<file path="src/rtl/regfile_arb_pkg.sv">
// rtl/regfile_arb_pkg.sv - shared types and constants for the register file write arbiter
package regfile_arb_pkg;

   localparam int REG_ADDR_W = 3;

   typedef enum logic {
      ARB   = 1'b0,
      BURST = 1'b1
   } arb_state_t;

endpackage

</file>
<file path="src/rtl/decoder3to8.sv">
// rtl/decoder3to8.sv - enabled 3-to-8 one-hot decoder
module Decoder3to8 (
   input  logic       E,
   input  logic [2:0] A,
   output logic [7:0] Y
);

   assign Y = E ? (8'b0000_0001 << A) : 8'b0000_0000;

endmodule

</file>
<file path="src/rtl/rr_pick.sv">
// rtl/rr_pick.sv - combinational round-robin first-one finder starting at ptr
module rr_pick #(
   parameter int N  = 4,
   parameter int PW = $clog2(N)
) (
   input  logic [N-1:0]  valid,
   input  logic [PW-1:0] ptr,
   output logic [PW-1:0] winner,
   output logic          found
);

   int          j;
   logic [PW-1:0] idx;

   always_comb begin
      winner = '0;
      found  = 1'b0;
      j      = 0;
      idx    = '0;
      for (int k = 0; k < N; k++) begin
         j = int'(ptr) + k;
         if (j >= N) j = j - N;
         idx = PW'(j);
         if (!found && valid[idx]) begin
            found  = 1'b1;
            winner = idx;
         end
      end
   end

endmodule

</file>
<file path="src/rtl/regfile_wr_arbiter.sv">
// rtl/regfile_wr_arbiter.sv - round-robin arbiter with burst lock for the register file write port
module regfile_wr_arbiter
   import regfile_arb_pkg::*;
#(
   parameter int NREQ      = 4,
   parameter int DATA_W    = 8,
   parameter int MAX_BURST = 4
) (
   input  logic                       clk,
   input  logic                       rst,
   input  logic [NREQ-1:0]            req_valid,
   input  logic [NREQ-1:0]            req_lock,
   input  logic [NREQ*REG_ADDR_W-1:0] req_addr,
   input  logic [NREQ*DATA_W-1:0]     req_data,
   output logic [NREQ-1:0]            req_ready,
   output logic                       wr_en,
   output logic [REG_ADDR_W-1:0]      wr_addr,
   output logic [DATA_W-1:0]          wr_data,
   output logic [7:0]                 wr_sel,
   output logic [$clog2(NREQ)-1:0]    grant_id
);

   localparam int PW = $clog2(NREQ);
   localparam int BW = $clog2(MAX_BURST + 1);

   arb_state_t    state, state_nxt;
   logic [PW-1:0] ptr, ptr_nxt, owner, owner_nxt, win, gidx;
   logic [BW-1:0] beats, beats_nxt;
   logic          found, xfer;

   function automatic logic [PW-1:0] next_idx(input logic [PW-1:0] i);
      return (i == PW'(NREQ - 1)) ? '0 : i + PW'(1);
   endfunction

   rr_pick #(.N(NREQ), .PW(PW)) u_pick (
      .valid  (req_valid),
      .ptr    (ptr),
      .winner (win),
      .found  (found)
   );

   // Reset masks the handshake so nothing is accepted while the block is being cleared.
   always_comb begin
      state_nxt = state;
      ptr_nxt   = ptr;
      owner_nxt = owner;
      beats_nxt = beats;
      req_ready = '0;
      xfer      = 1'b0;
      gidx      = win;
      if (!rst) begin
         case (state)
            ARB: begin
               if (found) begin
                  req_ready[win] = 1'b1;
                  xfer           = 1'b1;
                  ptr_nxt        = next_idx(win);
                  if (req_lock[win] && MAX_BURST > 1) begin
                     state_nxt = BURST;
                     owner_nxt = win;
                     beats_nxt = BW'(1);
                  end
               end
            end
            BURST: begin
               gidx = owner;
               if (req_valid[owner]) begin
                  req_ready[owner] = 1'b1;
                  xfer             = 1'b1;
                  beats_nxt        = beats + BW'(1);
                  if (!req_lock[owner] || (beats + BW'(1)) == BW'(MAX_BURST))
                     state_nxt = ARB;
               end else begin
                  state_nxt = ARB;
               end
            end
            default: state_nxt = ARB;
         endcase
      end
   end

   always_ff @(posedge clk) begin
      if (rst) begin
         state    <= ARB;
         ptr      <= '0;
         owner    <= '0;
         beats    <= '0;
         wr_en    <= 1'b0;
         wr_addr  <= '0;
         wr_data  <= '0;
         grant_id <= '0;
      end else begin
         state <= state_nxt;
         ptr   <= ptr_nxt;
         owner <= owner_nxt;
         beats <= beats_nxt;
         wr_en <= xfer;
         if (xfer) begin
            wr_addr  <= req_addr[int'(gidx)*REG_ADDR_W +: REG_ADDR_W];
            wr_data  <= req_data[int'(gidx)*DATA_W +: DATA_W];
            grant_id <= gidx;
         end
      end
   end

   Decoder3to8 u_dec (
      .E (wr_en),
      .A (wr_addr),
      .Y (wr_sel)
   );

endmodule
</file>
<file path="config.mk">
export PLATFORM = ihp-sg13g2
export DESIGN_NAME = regfile_wr_arbiter
export DESIGN_NICKNAME = d
export VERILOG_FILES = /design/src/rtl/regfile_arb_pkg.sv /design/src/rtl/decoder3to8.sv /design/src/rtl/rr_pick.sv /design/src/rtl/regfile_wr_arbiter.sv
export SDC_FILE = /design/constraint.sdc
export NUM_CORES = 1
export LEC_CHECK = 0
export BUFFER_PORTS_ARGS = -buffer_cell sg13g2_buf_2
export CORE_UTILIZATION = 35
export DETAILED_ROUTE_END_ITERATION = 7
export HOLD_SLACK_MARGIN = 0.15
export PLACE_DENSITY = 0.62
export SYNTH_ARGS = -nofsm -noshare
export SYNTH_HDL_FRONTEND = slang
export SYNTH_SLANG_ARGS = --single-unit
</file>
<file path="constraint.sdc">
create_clock -name clk -period 3.3 [get_ports clk]
set_input_delay 0.33 -clock clk [delete_from_list [all_inputs] [get_ports clk]]
set_output_delay 0.33 -clock clk [all_outputs]
set_load 0.05 [all_outputs]
</file>
# Word-level counts from Yosys, hierarchy flattened
# Index checks and enable logic that the tools add are counted.
[totals]
ff_bits = 22
latchBits = 0
mem_bits_rw = 0
mem_bits_ro = 0
out_inout_bits = 26
wordCells = 103
memories = 0
[op_classes]
addsub = 9
mul = 1
div = 0
order_cmp = 12
n_eq_ne = 5
n_shift = 3
mux = 51
n_bitwise = 1
reduce_logical = 13
[op_table]
columns = ["cell", "count"]
rows = [
  ["32-bit by 6-bit indexed part select with 8-bit output", 1],
  ["2-bit two-way mux", 11],
  ["1-bit two-way mux", 20],
  ["2-bit by 3-bit < comparator with 1-bit output, second input constant", 6],
  ["1-bit binary-select mux with 2-bit select", 7],
  ["4-bit two-way mux", 3],
  ["12-bit by 5-bit indexed part select with 3-bit output", 1],
  ["3-bit >= comparator, second input constant", 3],
  ["3-bit two-way mux", 3],
  ["8-bit two-way mux", 1],
  ["4-bit one-hot mux with 2 select lines", 1],
  ["1-bit by 3-bit << shifter with 8-bit output, first input constant", 1],
  ["2-bit by 1-bit subtractor with 2-bit output, second input constant", 4],
  ["2-bit by 2-bit adder with 3-bit output, second input constant", 2],
  ["3-bit one-hot mux with 2 select lines", 1],
  ["3-bit AND reduction", 2],
  ["1-bit logical AND", 5],
  ["1-bit demux with 2-bit select", 2],
  ["2-bit by 1-bit >= comparator with 1-bit output, second input constant", 2],
  ["1-bit zero test", 4],
  ["2-bit by 2-bit multiplier with 4-bit output, second input constant", 1],
  ["2-bit != test, second input constant", 2],
  ["1-bit one-hot mux with 2 select lines", 2],
  ["2-bit by 1-bit adder with 3-bit output, second input constant", 1],
  ["9 further kinds", 9],
]

# Longest topological paths before layout
# Gate-level depths: netlist of run 1.
[logic_depth]
depth_word = 21
mapped_depth = 9
ltp_nobuf = 6

# Modules after synthesis
# A second synthesis of run 1 with hierarchy kept.
[hier_totals]
cells_unflattened = 172
area_unflattened_um2 = 2881.2
[by_module_without_submodules]
columns = ["mod", "instances", "cells_per_inst", "area_per_inst_um2"]
rows = [
  ["regfile_wr_arbiter", 1, 145, 2625.4],
  ["rr_pick", 1, 14, 136.1],
  ["Decoder3to8", 1, 13, 119.8],
]

# Worst setup path before layout of run 1
# OpenSTA, ideal clock, no wires.
[synth_path]
kind = "input port to output port"
from = "in req_valid[0]"
to = "out req_ready[0]"
arrival_ns = 1.193
t_required_ns = 2.970
slack_ns = 1.777
stages = 6
n_path_buf = 0
path_cell_list = "a21oi_1 > o21ai_1 > a21o_1 > nor2b_1 > a22oi_1 > nor2_1"
[synth_between]
elab_chain_cells = 19
elab_cells_between_ends = 33
[synth_rtl]
columns = ["item", "line", "text"]
rows = [
  ["from (decl)", "regfile_wr_arbiter.sv:11", "input logic [NREQ-1:0] req_valid,"],
  ["1-bit binary-select mux with 2-bit select", "rr_pick.sv:24", "if (!found && valid[idx]) begin"],
  ["1-bit two-way mux (implied by the code)", "rr_pick.sv:24", ""],
  ["1-bit two-way mux", "rr_pick.sv:24", ""],
  ["1-bit zero test", "rr_pick.sv:24", ""],
  ["1-bit logical AND", "rr_pick.sv:24", ""],
  ["1-bit two-way mux", "rr_pick.sv:24", ""],
  ["1-bit zero test", "rr_pick.sv:24", ""],
  ["1-bit logical AND", "rr_pick.sv:24", ""],
  ["[... 3 more ...]", "-", ""],
  ["2-bit two-way mux", "rr_pick.sv:24", ""],
  ["2-bit by 3-bit < comparator with 1-bit output (implied by the code) / 2-bit by 1-bit >= comparator with 1-bit output (equally long branches)", "regfile_wr_arbiter.sv:55", "req_ready[win] = 1'b1;"],
  ["1-bit logical AND (implied by the code)", "regfile_wr_arbiter.sv:55", ""],
  ["1-bit two-way mux (implied by the code)", "regfile_wr_arbiter.sv:55", ""],
  ["1-bit demux with 2-bit select", "regfile_wr_arbiter.sv:55", ""],
  ["4-bit two-way mux", "regfile_wr_arbiter.sv:54", "if (found) begin"],
  ["4-bit one-hot mux with 2 select lines *", "regfile_wr_arbiter.sv:52", "case (state)"],
  ["4-bit two-way mux *", "regfile_wr_arbiter.sv:51", "if (!rst) begin"],
  ["to (decl)", "regfile_wr_arbiter.sv:15", "output logic [NREQ-1:0] req_ready,"],
]
# Mark *: on every way between the ends. The rest lies on a longest branch, timed or not. The select of a mux whose other input is x is not followed.

# Worst setup path after layout of run 1
[layout_path]
from = "reg state"
to = "reg wr_data[6]"
[layout_between]
elab_chain_cells = 3
elab_cells_between_ends = 6
[layout_rtl]
columns = ["item", "line", "text"]
rows = [
  ["from (decl)", "regfile_wr_arbiter.sv:26", "arb_state_t state, state_nxt;"],
  ["from (signal assigned)", "regfile_wr_arbiter.sv:93", "state <= state_nxt;"],
  ["2-bit two-way mux / 1-bit inverter (equally long branches)", "-", ""],
  ["2-bit two-way mux / 1-bit one-hot mux with 2 select lines (equally long branches)", "regfile_wr_arbiter.sv:51, regfile_wr_arbiter.sv:52", ""],
  ["32-bit by 6-bit indexed part select with 8-bit output / 1-bit two-way mux (equally long branches)", "regfile_wr_arbiter.sv:100, regfile_wr_arbiter.sv:51", ""],
  ["to (signal assigned)", "regfile_wr_arbiter.sv:100", "wr_data <= req_data[int'(gidx)*DATA_W +: DATA_W];"],
  ["to (decl)", "regfile_wr_arbiter.sv:18", "output logic [DATA_W-1:0] wr_data,"],
]
# Several ways; a longest one is shown, not always the timed one.
# A chain may end at the register's enable or synchronous reset.

==> run summary, run 1 <==
The flow ran to the end, and the final reports show no timing, DRC or antenna violations. The clock period minus final worst setup slack came out at 1.75 ns. The leakage power of the design is 269 nW.

The starting density of the core came out at 0.371. In this run the tool buffered the top-level ports with 79 buffer cells. The complex-gate fraction of the synthesized area came out at 0.164. The final total negative setup slack is 0 ns. The total track usage came out at 0.0606. The number of library cell types mapped by synthesis is 29. The most used flip-flop cell after synthesis is sg13g2_dfrbpq_1. The number of antenna violations at the first check in global routing is 0. In this run, post-CTS hold repair placed 0 buffers. The post-cts resize count is 0. The hold violation count in the final report is 0. The data required time at the worst endpoint is approximately 3.4 ns. The detailed-route via count came out at 1,626.

The area share of the largest cell type after synthesis came out at 0.369. The count of routing violations after the opening detailed-route iteration is around 110. TritonCTS built the clock tree.

sg13g2_dfrbpq_1 takes more of the synthesized area than any other cell. The clock edge transition at the registers on the reported setup and hold paths is roughly 0.05 ns. At the worst endpoint, the arrival time is 1.82 ns. The number of global-route vias before repair came out at 1,680. The total number of yosys warnings came out at 1.

The highest ir drop seen on vdd is approximately 0.0015 V. The tree is rooted in a sg13g2_buf_4. The post-synthesis to final-layout area growth is 30.8%. The filler cell count in the final layout came out at 500. Measured against its own limit, the worst slew margin works out to 0.855. Of the total power, the share spent switching nets is 0.355. The maximum number of pins on one net before global-route repair came out at 9. The number of cells on the worst reg-to-reg path is 8. In this run the horizontal extent of the chip is about 130 um. The final-report setup violation count is 0.

In this run the most used layer during global routing was Metal2. The worst clock skew is 0.00801 ns. The post-synthesis register bit count is 22.

The proportion of power drawn by the clock network came out at 0.107. The routed wirelength normalized by instance count came out at 23.7 um. The worst setup path is captured at a register.

Of all nets on the critical path, the largest fanout is 8. In the synthesized netlist, the cells that appear most often are sg13g2_mux2_1, sg13g2_dfrbpq_1, sg13g2_nor2_1. The total die area came out at 0.0160 sq mm. The number of buffers inserted to repair setup after CTS is 0. Summed over all nets, the switching power comes to between 0.3 and 0.4 mW.

80 I/O pins were placed. For this run, design rule violations remaining after detail routing come to 0. The max-capacitance violation count is 0. The number of buffers created by CTS is 5. The achievable clock frequency is 0.571 GHz. The number of rows created at floorplan came out at 23. The post-synthesis sequential area ratio is 0.369. The clock net sink count came out at 22. The Metal2 usage came out at 0.159. The hold path depth is 2. The simple-gate area share of the yosys netlist came out at 0.194. Routability-driven placement finished with a final weighted congestion of 0.503. The final HPWL from detailed placement is 6.01 mm. In the global route stage, Metal3 resource usage came out at 0.0917.

The total power density per cell area is 291 mW/mm^2. After detailed routing, the number of vias per cell comes to approximately 5.4. A synthesized cell averages between 15 and 20 sq um. The area of placed instances is ~0.0037 sq mm.

Clock latency on the worst-skew pair, taken at its later pin, is approximately 0.19 ns. The remaining antenna violation count came out at 0. The worst setup path is launched from a register. The total count of max-transition violations in the final report is 0. The Metal4 demand-to-capacity share in global routing is 0. The first-pass GRT wire length is 10.8 mm. sg13g2_mux2_1 is the most common cell in the netlist.

The netlist area before placement is 0.00292 sq mm. Of the total power, combinational logic draws 0.443. The first detailed-routing pass took 4 iterations.

The part of the total power dissipated in sequential elements is 0.450. Of the total synthesized cell area, the portion taken by XOR and XNOR cells is 0.0149. After detailed routing, the total wire length is 7.10 mm. After synthesis, the largest family of logic cells by area is simple AND/OR/NAND/NOR gates. The post-synthesis cell count came out at 192. By area the synthesized netlist is led by sg13g2_dfrbpq_1, sg13g2_mux2_1, sg13g2_a22oi_1, sg13g2_nor2_1, sg13g2_o21ai_1. The worst setup path is of the register to register kind.

After routing the design area is around 0.0038 sq mm. The worst hold path belongs to the class register to register. Setup repair after global routing left no endpoint under its margin.

The post-synthesis mux area share is 0.187. Of the cells placed in the final design, the portion with a size suffix greater than 1 is 0.291. The net count of the finished layout is 353.

The H-tree generated during clock tree synthesis spans 2 levels. The total overflow left after global routing is 0. The overall die height is around 130 um. For this floorplan the total number of well-tap instances is 0. The number of max-fanout violations in the final report was 0.

The number of antenna diodes in the final layout is 0. The post-route fraction of the period consumed by the critical path is 0.530. The core outline area came out at 0.00789 sq mm. For the pin with the worst max-slew slack, the measured transition is around 0.36 ns.

The internal power of the cells totals about 0.7 mW. The largest buffer count on any clock path is 2.
[area by class of cell]
class	instances	area, sq um	share of cell area
Multi-Input combinational cell	144	1640	0.428
Sequential cell	22	1080	0.282
Timing Repair Buffer	87	775	0.202
Tie cell	22	160	0.0417
Inverter	17	92.5	0.0242
Clock buffer	5	72.6	0.0190
Clock inverter	2	10.9	0.00284
[path summary, 6_finish.rpt]
check             slack (ns)          to       start
setup / recovery        1.55  wr_data[6]       state
hold / removal          0.30  wr_data[4]  wr_data[4]
setup reg to reg        1.55  wr_data[6]       state
hold reg to reg         0.30  wr_data[4]  wr_data[4]
[power by group through the flow]
| stage | clock network (mW) | registers (mW) | logic (mW) |
|---|---|---|---|
| after floorplan | 0 | 0.584 | 0.302 |
| after global placement | 0 | 0.505 | 0.492 |
| after detailed placement | 0 | 0.506 | 0.494 |
| after CTS | 0.124 | 0.502 | 0.496 |
| after global routing | 0.134 | 0.511 | 0.533 |
| final | 0.119 | 0.501 | 0.493 |
[registers in the layout, summed over array words and instances, names as in the netlist]
name	count
ptr	2
wr_en	1
wr_addr	3
beats	3
wr_data	8
grant_id	2
state	1
owner	2
[metrics by stage]
step / cells / utilization / hold WS (ns) / total power [mW] / setup WS (ns)
2_1_floorplan: 213 / - / 0.280 / 0.886 / 1.78
3_3_place_gp: 292 / 0.475 / 0.291 / 0.998 / 1.49
3_5_place_dp: 292 / 0.475 / 0.290 / 1.00 / 1.44
4_1_cts: 299 / 0.485 / 0.305 / 1.12 / 1.54
5_1_grt: 299 / 0.485 / 0.314 / 1.18 / 1.41
6_report: 299 / 0.485 / 0.301 / 1.11 / 1.55
[metal layers]
layer / share of wire / wire length, um
Metal3: 0.44 / 3090
Metal4: 0.011 / 78
Metal5: 0.00014 / 1
Metal2: 0.55 / 3920
[cell families after synthesis]
kind of cell	after synthesis
buffers and inverters	25
muxes	29
other	1
xor gates and xnor gates	3
and+or+nand+nor	66
AOI/OAI and AO/OA	46
DFF	22
[worst max-delay path, stage by stage, from the launching register on]
cell and delay, ns:
sg13g2_dfrbpq_1 0.26, sg13g2_nor2b_1 0.22, sg13g2_nor2_1 0.07, sg13g2_a221oi_1 0.23, sg13g2_buf_1 0.23, sg13g2_buf_1 0.25
sg13g2_mux2_1 0.21, sg13g2_a22oi_1 0.10, sg13g2_o21ai_1 0.06
[placed cells by master, fill, tap and decap left out, types with 2 or more instances in the layout]
cell type        count
sg13g2_a21o_1        6
sg13g2_a21oi_1      10
sg13g2_a221oi_1      3
sg13g2_a22oi_1      14
sg13g2_and2_1        7
sg13g2_and3_1        2
sg13g2_buf_1         8
sg13g2_buf_2        79
sg13g2_buf_4         5
sg13g2_dfrbpq_1     22
sg13g2_inv_1        19
sg13g2_mux2_1       27
sg13g2_nand2_1      13
sg13g2_nand2b_1      5
sg13g2_nand3_1       3
sg13g2_nand4_1       2
sg13g2_nor2_1       18
sg13g2_nor2b_1       6
sg13g2_nor3_1        5
sg13g2_o21ai_1      13
sg13g2_or2_1         3
sg13g2_tiehi        22
sg13g2_xor2_1        2
(Power assumes the default switching activity.)
==> run 2: changes to the inputs <==
--- a/config.mk
+++ b/config.mk
@@ -9,7 +9,7 @@
 export CORE_UTILIZATION = 35
 export DETAILED_ROUTE_END_ITERATION = 7
 export HOLD_SLACK_MARGIN = 0.15
-export PLACE_DENSITY = 0.62
+export PLACE_DENSITY = 0.64
 export SYNTH_ARGS = -nofsm -noshare
 export SYNTH_HDL_FRONTEND = slang
 export SYNTH_SLANG_ARGS = --single-unit
==> constraint.sdc (replaced) <==
create_clock -name clk -period 1.6 [get_ports clk]
set_input_delay 0.16 -clock clk [delete_from_list [all_inputs] [get_ports clk]]
set_output_delay 0.16 -clock clk [all_outputs]
set_load 0.05 [all_outputs]
==> run summary, run 2 (synthesis gave the netlist of run 1 again) <==
The number of max-fanout violations in the final report is 0 (unchanged). The detailed-route vias per instance came out at 5.37 (was 5.44). The total die area was 0.0160 sq mm (unchanged). The post-route fraction of the period consumed by the critical path is 0.920. The data required time at the worst endpoint came out at 1.44 ns (was 3.37 ns). The hold path depth was 2 (unchanged). The overall power after layout was 2.32 mW (was 1.11 mW).

The maximum level of the CTS H-tree is 2 (unchanged). The number of buffers inserted to repair setup after CTS is 0 (unchanged). The filler cell count in the final layout is 507 (was 500).

The die outline width was 126 um (unchanged). The slack of the worst reg-to-reg path came out at 0.17 ns (was 1.55 ns). The category of the worst setup path capture point is an output port (was register).

The post-layout net count was 357 (was 353). The number of well-tap cells placed came out at 0 (unchanged). The worst-margin pin slew came to 0.244 ns (was 0.364 ns).

The leading cell type in the layout, fill and taps excluded is sg13g2_buf_2 (unchanged). The largest buffer count on any clock path came out at 2 (unchanged). The total count of max-transition violations in the final report is 0 (unchanged).

The routed wirelength normalized by instance count came to 23.5 um (was 23.7 um). The path class of the lowest-slack min-delay path is primary input to register (was register to register). The clock period minus final worst setup slack is 1.47 ns.

The length in cells of the worst reg-to-reg path is 8 (unchanged). The total grt overflow came out at 0 (unchanged). The number of diodes added for antenna fixing is 0 (unchanged). The post-synthesis to final-layout area growth is 32.5% (was 30.8%). The worst hold slack across all endpoints came out at 0.167 ns (was 0.301 ns). The worst clock skew is 0.0111 ns (was 0.00801 ns). The count of routing violations after the opening detailed-route iteration was 116 (was 113). The final HPWL from detailed placement came out at 6.15 mm (was 6.01 mm). The cell at the root of the clock tree is sg13g2_buf_4 (unchanged). The hold violation count in the final report came out at 0 (unchanged). The clock net sink count came out at 22 (unchanged). The max-capacitance violation count came out at 0 (unchanged). The overall die height is 126 um (unchanged).

The delay of the slowest critical-path stage is 0.23 ns (was 0.26 ns). The flip-flop count of the largest register after layout came out at 8 (unchanged). The number of antenna violations at the first check in global routing was 0 (unchanged). The Metal4 demand-to-capacity share in global routing came out at 0.000894 (was 0).

Critical path, cell by cell: a21oi_1 -> o21ai_1 -> a21o_2 -> nor2b_1 -> a22oi_1 -> nor2_1 -> buf_2 (was nor2b_1 -> nor2_1 -> a221oi_1 -> buf_1 -> buf_1 -> mux2_1 -> a22oi_1 -> o21ai_1). The maximum number of pins on one net before global-route repair was 9 (unchanged). The reg-to-reg critical path startpoint was state (unchanged). Commonest cells after routing, fill and taps aside: sg13g2_buf_2, sg13g2_mux2_1, sg13g2_dfrbpq_1, sg13g2_tiehi, sg13g2_inv_1 (unchanged). The number of global-route vias before repair is 1,763 (was 1,680). The clock latency on the worst-skew pair is 0.20 ns (was 0.19 ns). The post-cts resize count is 0 (unchanged).

The library cell contributing the largest single delay on the critical path was sg13g2_dfrbpq_1 (unchanged). The clock edge transition at the registers on the reported setup and hold paths is 0.05 ns (about the same). The share of cells above drive strength 1 came to 0.310 (was 0.291). The capture point of the worst reg-to-reg path is wr_addr[0] (was wr_data[6]).

The destination of the worst hold path is grant_id[0] (was wr_data[4]). The detailed-route DRC error count is 0 (unchanged). The number of detailed-routing iterations run before antenna repair is 4 (unchanged).

Unrepaired setup endpoints after global routing: true (was false). The achievable clock frequency is between 0.6 and 0.7 GHz. The total track usage is 0.0616 (was 0.0606). The placer's final routability congestion estimate came out at 0.509 (was 0.503). The detailed-route via count came out at 1,628 (was 1,626).

The worst setup path category is register to output port (was register to register). The starting density of the core came out at 0.371 (unchanged). The share of the core filled with cells in the final layout was 0.491 (was 0.485). The leakage power of the design is 264 nW (was 269 nW). The number of rows created at floorplan came out at 23 (unchanged). The total power density per cell area is 599 mW/mm^2 (was 291 mW/mm^2). The worst path arrival time came to 1.31 ns (was 1.82 ns). The area used by multi-input combinational logic came to 0.00165 sq mm (was 0.00164 sq mm). The maximum fanout along the worst path came to 5 (was 8).

The Metal3 routing resource usage after global routing came out at 0.102 (was 0.0917). The routed wire length came out at 7.12 mm (was 7.10 mm). The count of hold buffers inserted by post-cts repair is 0 (unchanged). The relative max-transition margin is 0.903 (was 0.855). The highest-utilization routing layer at the global route stage is Metal2 (unchanged). The core outline area is 0.00789 sq mm (unchanged).

The Metal2 usage came out at 0.149 (was 0.159). The count of buffers inserted at the top-level ports was 79 (unchanged). The worst hold path startpoint is rst (was wr_data[4]). Regs by FF count: wr_data (8), beats (3), wr_addr (3) (unchanged). The startpoint class of the critical path is a register (unchanged). The first-pass GRT wire length came out at 10.9 mm (was 10.8 mm). The remaining antenna violation count came to 0 (unchanged).

The number of buffers created by CTS came out at 5 (unchanged). The number of top-level pins came out at 80 (unchanged). The storage element area came to 0.00108 sq mm (unchanged). Status: completed (unchanged). The final-report setup violation count was 0 (unchanged). The clock tree from TritonCTS is done (unchanged). The highest ir drop seen on vdd came out at 0.00371 V (was 0.00146 V).

The register with the highest flop count is wr_data (unchanged).
[run 2: cell count changes in the layout (fill, tap and decap cells not counted)]
cell | before | now
sg13g2_buf_4 | 5 | 6
sg13g2_and2_1 | 7 | 6
sg13g2_a21o_2 | 0 | 1
sg13g2_buf_2 | 79 | 82
sg13g2_and2_2 | 0 | 1
sg13g2_nor2b_1 | 6 | 5
sg13g2_nor2b_2 | 0 | 1
sg13g2_a21o_1 | 6 | 5
[run 2: worst max-delay path by stage]
stage          slack (ns)          from      endpoint  cells past startpoint
3_3_place_gp         0.21  req_valid[1]      owner[0]                      7
5_1_grt            -0.006        ptr[1]  req_ready[0]                      7
3_5_place_dp         0.15         state    wr_addr[0]                      8
2_1_floorplan        0.37        ptr[1]  req_ready[0]                      6
4_1_cts              0.08        ptr[1]  req_ready[0]                      7
6_report             0.13        ptr[1]  req_ready[0]                      7
[run 2: metal layers]
layer	wire [um]	part of all wire	vias to the layer above
Metal1	-	-	887
Metal3	3330	0.47	16
Metal5	0	0	-
Metal4	107	0.015	0
Metal2	3670	0.52	725
[run 2: critical path, delay by kind of cell, from the launching register on]
kind                   cells  cell delay [ns]
flip-flops                 1             0.23
AO/OA/AOI/OAI              4             0.50
AND/OR/NAND/NOR            2             0.22
buffers and inverters      1             0.16
[run 2: through the flow]
step | TNS, ns | std cells | cell area [sq um] | worst slack, ns
global placement | 0 | 296 | 3780 | 0.214
detailed placement | 0 | 296 | 3780 | 0.148
floorplan | 0 | 213 | 3080 | 0.367
finish | 0 | 303 | 3880 | 0.128
CTS | 0 | 303 | 3860 | 0.0789
global route | -0.00594 | 303 | 3880 | -0.00594
[run 2: layout make-up]
class	instances	area share
Tie cell	22	0.0412
Inverter	17	0.0239
Clock buffer	5	0.0187
Multi-Input combinational cell	144	0.425
Sequential cell	22	0.278
Timing Repair Buffer	91	0.211
Clock inverter	2	0.00281
[run 2: where the power goes]
group / total (mW) / switching (mW) / internal [mW]
Sequential: 1.03 / 0.0836 / 0.951
Clock: 0.246 / 0.127 / 0.119
Combinational: 1.04 / 0.613 / 0.429
==> run 3: changes to the inputs <==
--- a/config.mk
+++ b/config.mk
@@ -6,10 +6,13 @@
 export NUM_CORES = 1
 export LEC_CHECK = 0
 export BUFFER_PORTS_ARGS = -buffer_cell sg13g2_buf_2
-export CORE_UTILIZATION = 35
+export CELL_PAD_IN_SITES_DETAIL_PLACEMENT = 1
+export CELL_PAD_IN_SITES_GLOBAL_PLACEMENT = 1
+export CORE_UTILIZATION = 33
 export DETAILED_ROUTE_END_ITERATION = 7
+export GPL_TIMING_DRIVEN = 0
 export HOLD_SLACK_MARGIN = 0.15
-export PLACE_DENSITY = 0.64
+export PLACE_DENSITY = 0.78
 export SYNTH_ARGS = -nofsm -noshare
 export SYNTH_HDL_FRONTEND = slang
 export SYNTH_SLANG_ARGS = --single-unit
==> run summary, run 3 (synthesis gave the netlist of run 1 again) <==
Status: completed (unchanged). The remaining antenna violation count is 0 (unchanged). The clock tree from TritonCTS was done (unchanged). The detailed-route vias per instance came out at 5.38 (was 5.37). The final HPWL from detailed placement came out at 6.75 mm (was 6.15 mm). The clock period minus final worst setup slack is 1.44 ns (was 1.47 ns).

The placer's final routability congestion estimate is 0.509 (about the same). The maximum fanout along the worst path came to 8 (was 5). The core outline area is 0.00849 sq mm (was 0.00789 sq mm). The number of well-tap cells placed came out at 0 (unchanged). The post-synthesis to final-layout area growth came out at 37.0% (was 32.5%). Commonest cells after routing, fill and taps aside: sg13g2_buf_2, sg13g2_mux2_1, sg13g2_tiehi, sg13g2_dfrbpq_1, sg13g2_inv_1 (was sg13g2_buf_2, sg13g2_mux2_1, sg13g2_dfrbpq_1, sg13g2_tiehi, sg13g2_inv_1). The instance count after placement with tap cells included came out at 298 (was 296). The register with the highest flop count is wr_data (unchanged). The count of buffers inserted at the top-level ports is 78 (was 79). The data required time at the worst endpoint was 1.68 ns (was 1.44 ns). The share of cells above drive strength 1 is 0.321 (was 0.310). The cell at the root of the clock tree was sg13g2_buf_4 (unchanged).

The total grt overflow came out at 0 (unchanged). The clock edge transition at the registers on the reported setup and hold paths came to 0.05 ns (about the same). The worst setup path category is register to register (was register to output port). The worst-margin pin slew came out at 0.243 ns (was 0.244 ns).

The worst path arrival time is 1.52 ns (was 1.31 ns). The count of routing violations after the opening detailed-route iteration is 123 (was 116). The detailed-route DRC error count came to 0 (unchanged).

The hold violation count in the final report came to 0 (unchanged). The total track usage came out at 0.0655 (was 0.0616). The number of max-fanout violations in the final report is 0 (unchanged).

The highest ir drop seen on vdd was 0.00342 V (was 0.00371 V). The final-report setup violation count is 0 (unchanged). The routed wire length was 8.08 mm (was 7.12 mm). The capture point of the worst reg-to-reg path is wr_addr[1] (was wr_addr[0]). The final total negative setup slack came out at 0 ns (unchanged). The maximum level of the CTS H-tree came to 2 (unchanged). The number of diodes added for antenna fixing is 0 (unchanged).

Unrepaired setup endpoints after global routing: false (was true). The filler cell count in the final layout was 646 (was 507). The first-pass GRT wire length is 12.0 mm (was 10.9 mm). The leading cell type in the layout, fill and taps excluded is sg13g2_buf_2 (unchanged). The category of the worst setup path capture point is a register (was output port). The number of rows created at floorplan is 24 (was 23). The overall die height is 129 um (was 126 um). The post-layout net count came to 366 (was 357).

The number of antenna violations at the first check in global routing is 0 (unchanged). Critical path, cell by cell: nor2b_2 -> nor2_1 -> a221oi_1 -> buf_2 -> buf_8 -> buf_4 -> mux2_1 -> a22oi_1 -> o21ai_1 (was a21oi_1 -> o21ai_1 -> a21o_2 -> nor2b_1 -> a22oi_1 -> nor2_1 -> buf_2). The total die area came to 0.0167 sq mm (was 0.0160 sq mm).

The leakage power of the design is 272 nW (was 264 nW). The relative max-transition margin came out at 0.903 (about the same). The number of global-route vias before repair came to 1,804 (was 1,763). The worst clock skew is 0.00380 ns (was 0.0111 ns).

The hold path depth came out at 4 (was 2). The starting density of the core is 0.344 (was 0.371). The routed wirelength normalized by instance count is 25.9 um (was 23.5 um). The clock latency on the worst-skew pair came out at 0.20 ns (about the same). The die outline width came out at 129 um (was 126 um). The delay of the slowest critical-path stage came out at 0.23 ns (about the same). The final cell count without fillers is 312 (was 303).

The number of buffers created by CTS came out at 5 (unchanged). The total power density per cell area came out at 601 mW/mm^2 (was 599 mW/mm^2). The total count of max-transition violations in the final report is 0 (unchanged). The max-capacitance violation count was 0 (unchanged).

The destination of the worst hold path was wr_data[5] (was grant_id[0]). The path class of the lowest-slack min-delay path is primary input to register (unchanged). The worst hold path startpoint was req_data[29] (was rst). The library cell contributing the largest single delay on the critical path was sg13g2_dfrbpq_2 (was sg13g2_dfrbpq_1).

The number of detailed-routing iterations run before antenna repair came out at 5 (was 4). The slack of the worst reg-to-reg path came out at 0.16 ns (was 0.17 ns). The achievable clock frequency is 0.693 GHz (was 0.679 GHz). The detailed-route via count came out at 1,678 (was 1,628).

The length in cells of the worst reg-to-reg path came out at 9 (was 8). The number of top-level pins was 80 (unchanged). The reg-to-reg critical path startpoint is state (unchanged). The largest buffer count on any clock path came out at 2 (unchanged).

The flip-flop count of the largest register after layout is 8 (unchanged). The maximum number of pins on one net before global-route repair was 9 (unchanged). The startpoint class of the critical path was a register (unchanged).

The post-route fraction of the period consumed by the critical path is 0.902 (was 0.920). The clock net sink count came out at 22 (unchanged). Regs by FF count: wr_data (8), beats (3), wr_addr (3) (unchanged).
## run 3: through the flow
stage / setup slack, ns / hold WS [ns] / utilization / instance area (sq um) / power, mW
after floorplan: 0.367 / 0.280 / - / 3080 / 1.83
after global placement: 0.112 / 0.289 / 0.446 / 3780 / 2.11
after detailed placement: -0.212 / 0.295 / 0.452 / 3840 / 2.15
after CTS: 0.0313 / 0.250 / 0.465 / 3950 / 2.41
after global routing: 0.0190 / 0.256 / 0.472 / 4010 / 2.55
final: 0.157 / 0.256 / 0.472 / 4010 / 2.41
## run 3: what timing repair did
action | in CTS | in global routing
endpoints found under the hold margin | 1 | 0
setup endpoints to repair | 8 | 10
setup buffers | 1 | 5
cloned | 0 | 0
pin swaps | 0 | 1
hold buffers | 1 | 0
gates resized for setup | 3 | 7
## run 3: how the worst max path moves through the flow
stage,to,slack (ns),start
after global routing,req_ready[0],0.02,ptr[1]
after global placement,wr_data[1],0.11,owner[1]
after detailed placement,wr_addr[1],-0.21,rst
after floorplan,req_ready[0],0.37,ptr[1]
final,wr_addr[1],0.16,state
after CTS,wr_addr[1],0.03,state
## run 3: worst max-delay path: cells and delay by family (launching register included)
family	cells	cell delay, ns
multiplexers	1	0.17
AND/OR/NAND/NOR	2	0.21
AO/OA/AOI/OAI	3	0.33
buffers and inverters	3	0.36
flip-flops	1	0.23
## run 3: area by class of cell
class                   instances  area, sq um  area share
plain buffers                   8          109      0.0272
clock buffers                   5         72.6      0.0181
flip-flops and latches         22         1080       0.269
inverters                      17         92.5      0.0231
tie cells                      22          160      0.0399
clock inverters                 2         10.9     0.00272
multi-input cells             144         1640       0.410
repair buffers                 92          838       0.209
## run 3: layer usage
metal	track usage	vias to the layer above	routed length (um)
Metal4	0.00517	0	261
Metal3	0.101	30	3680
Metal1	-	910	-
Metal5	0	-	0
Metal2	0.164	738	4140
## run 3: power by group
part           switching, mW  internal (mW)
clock                  0.132          0.119
sequential            0.0823          0.952
combinational          0.638          0.485
total                  0.852           1.56
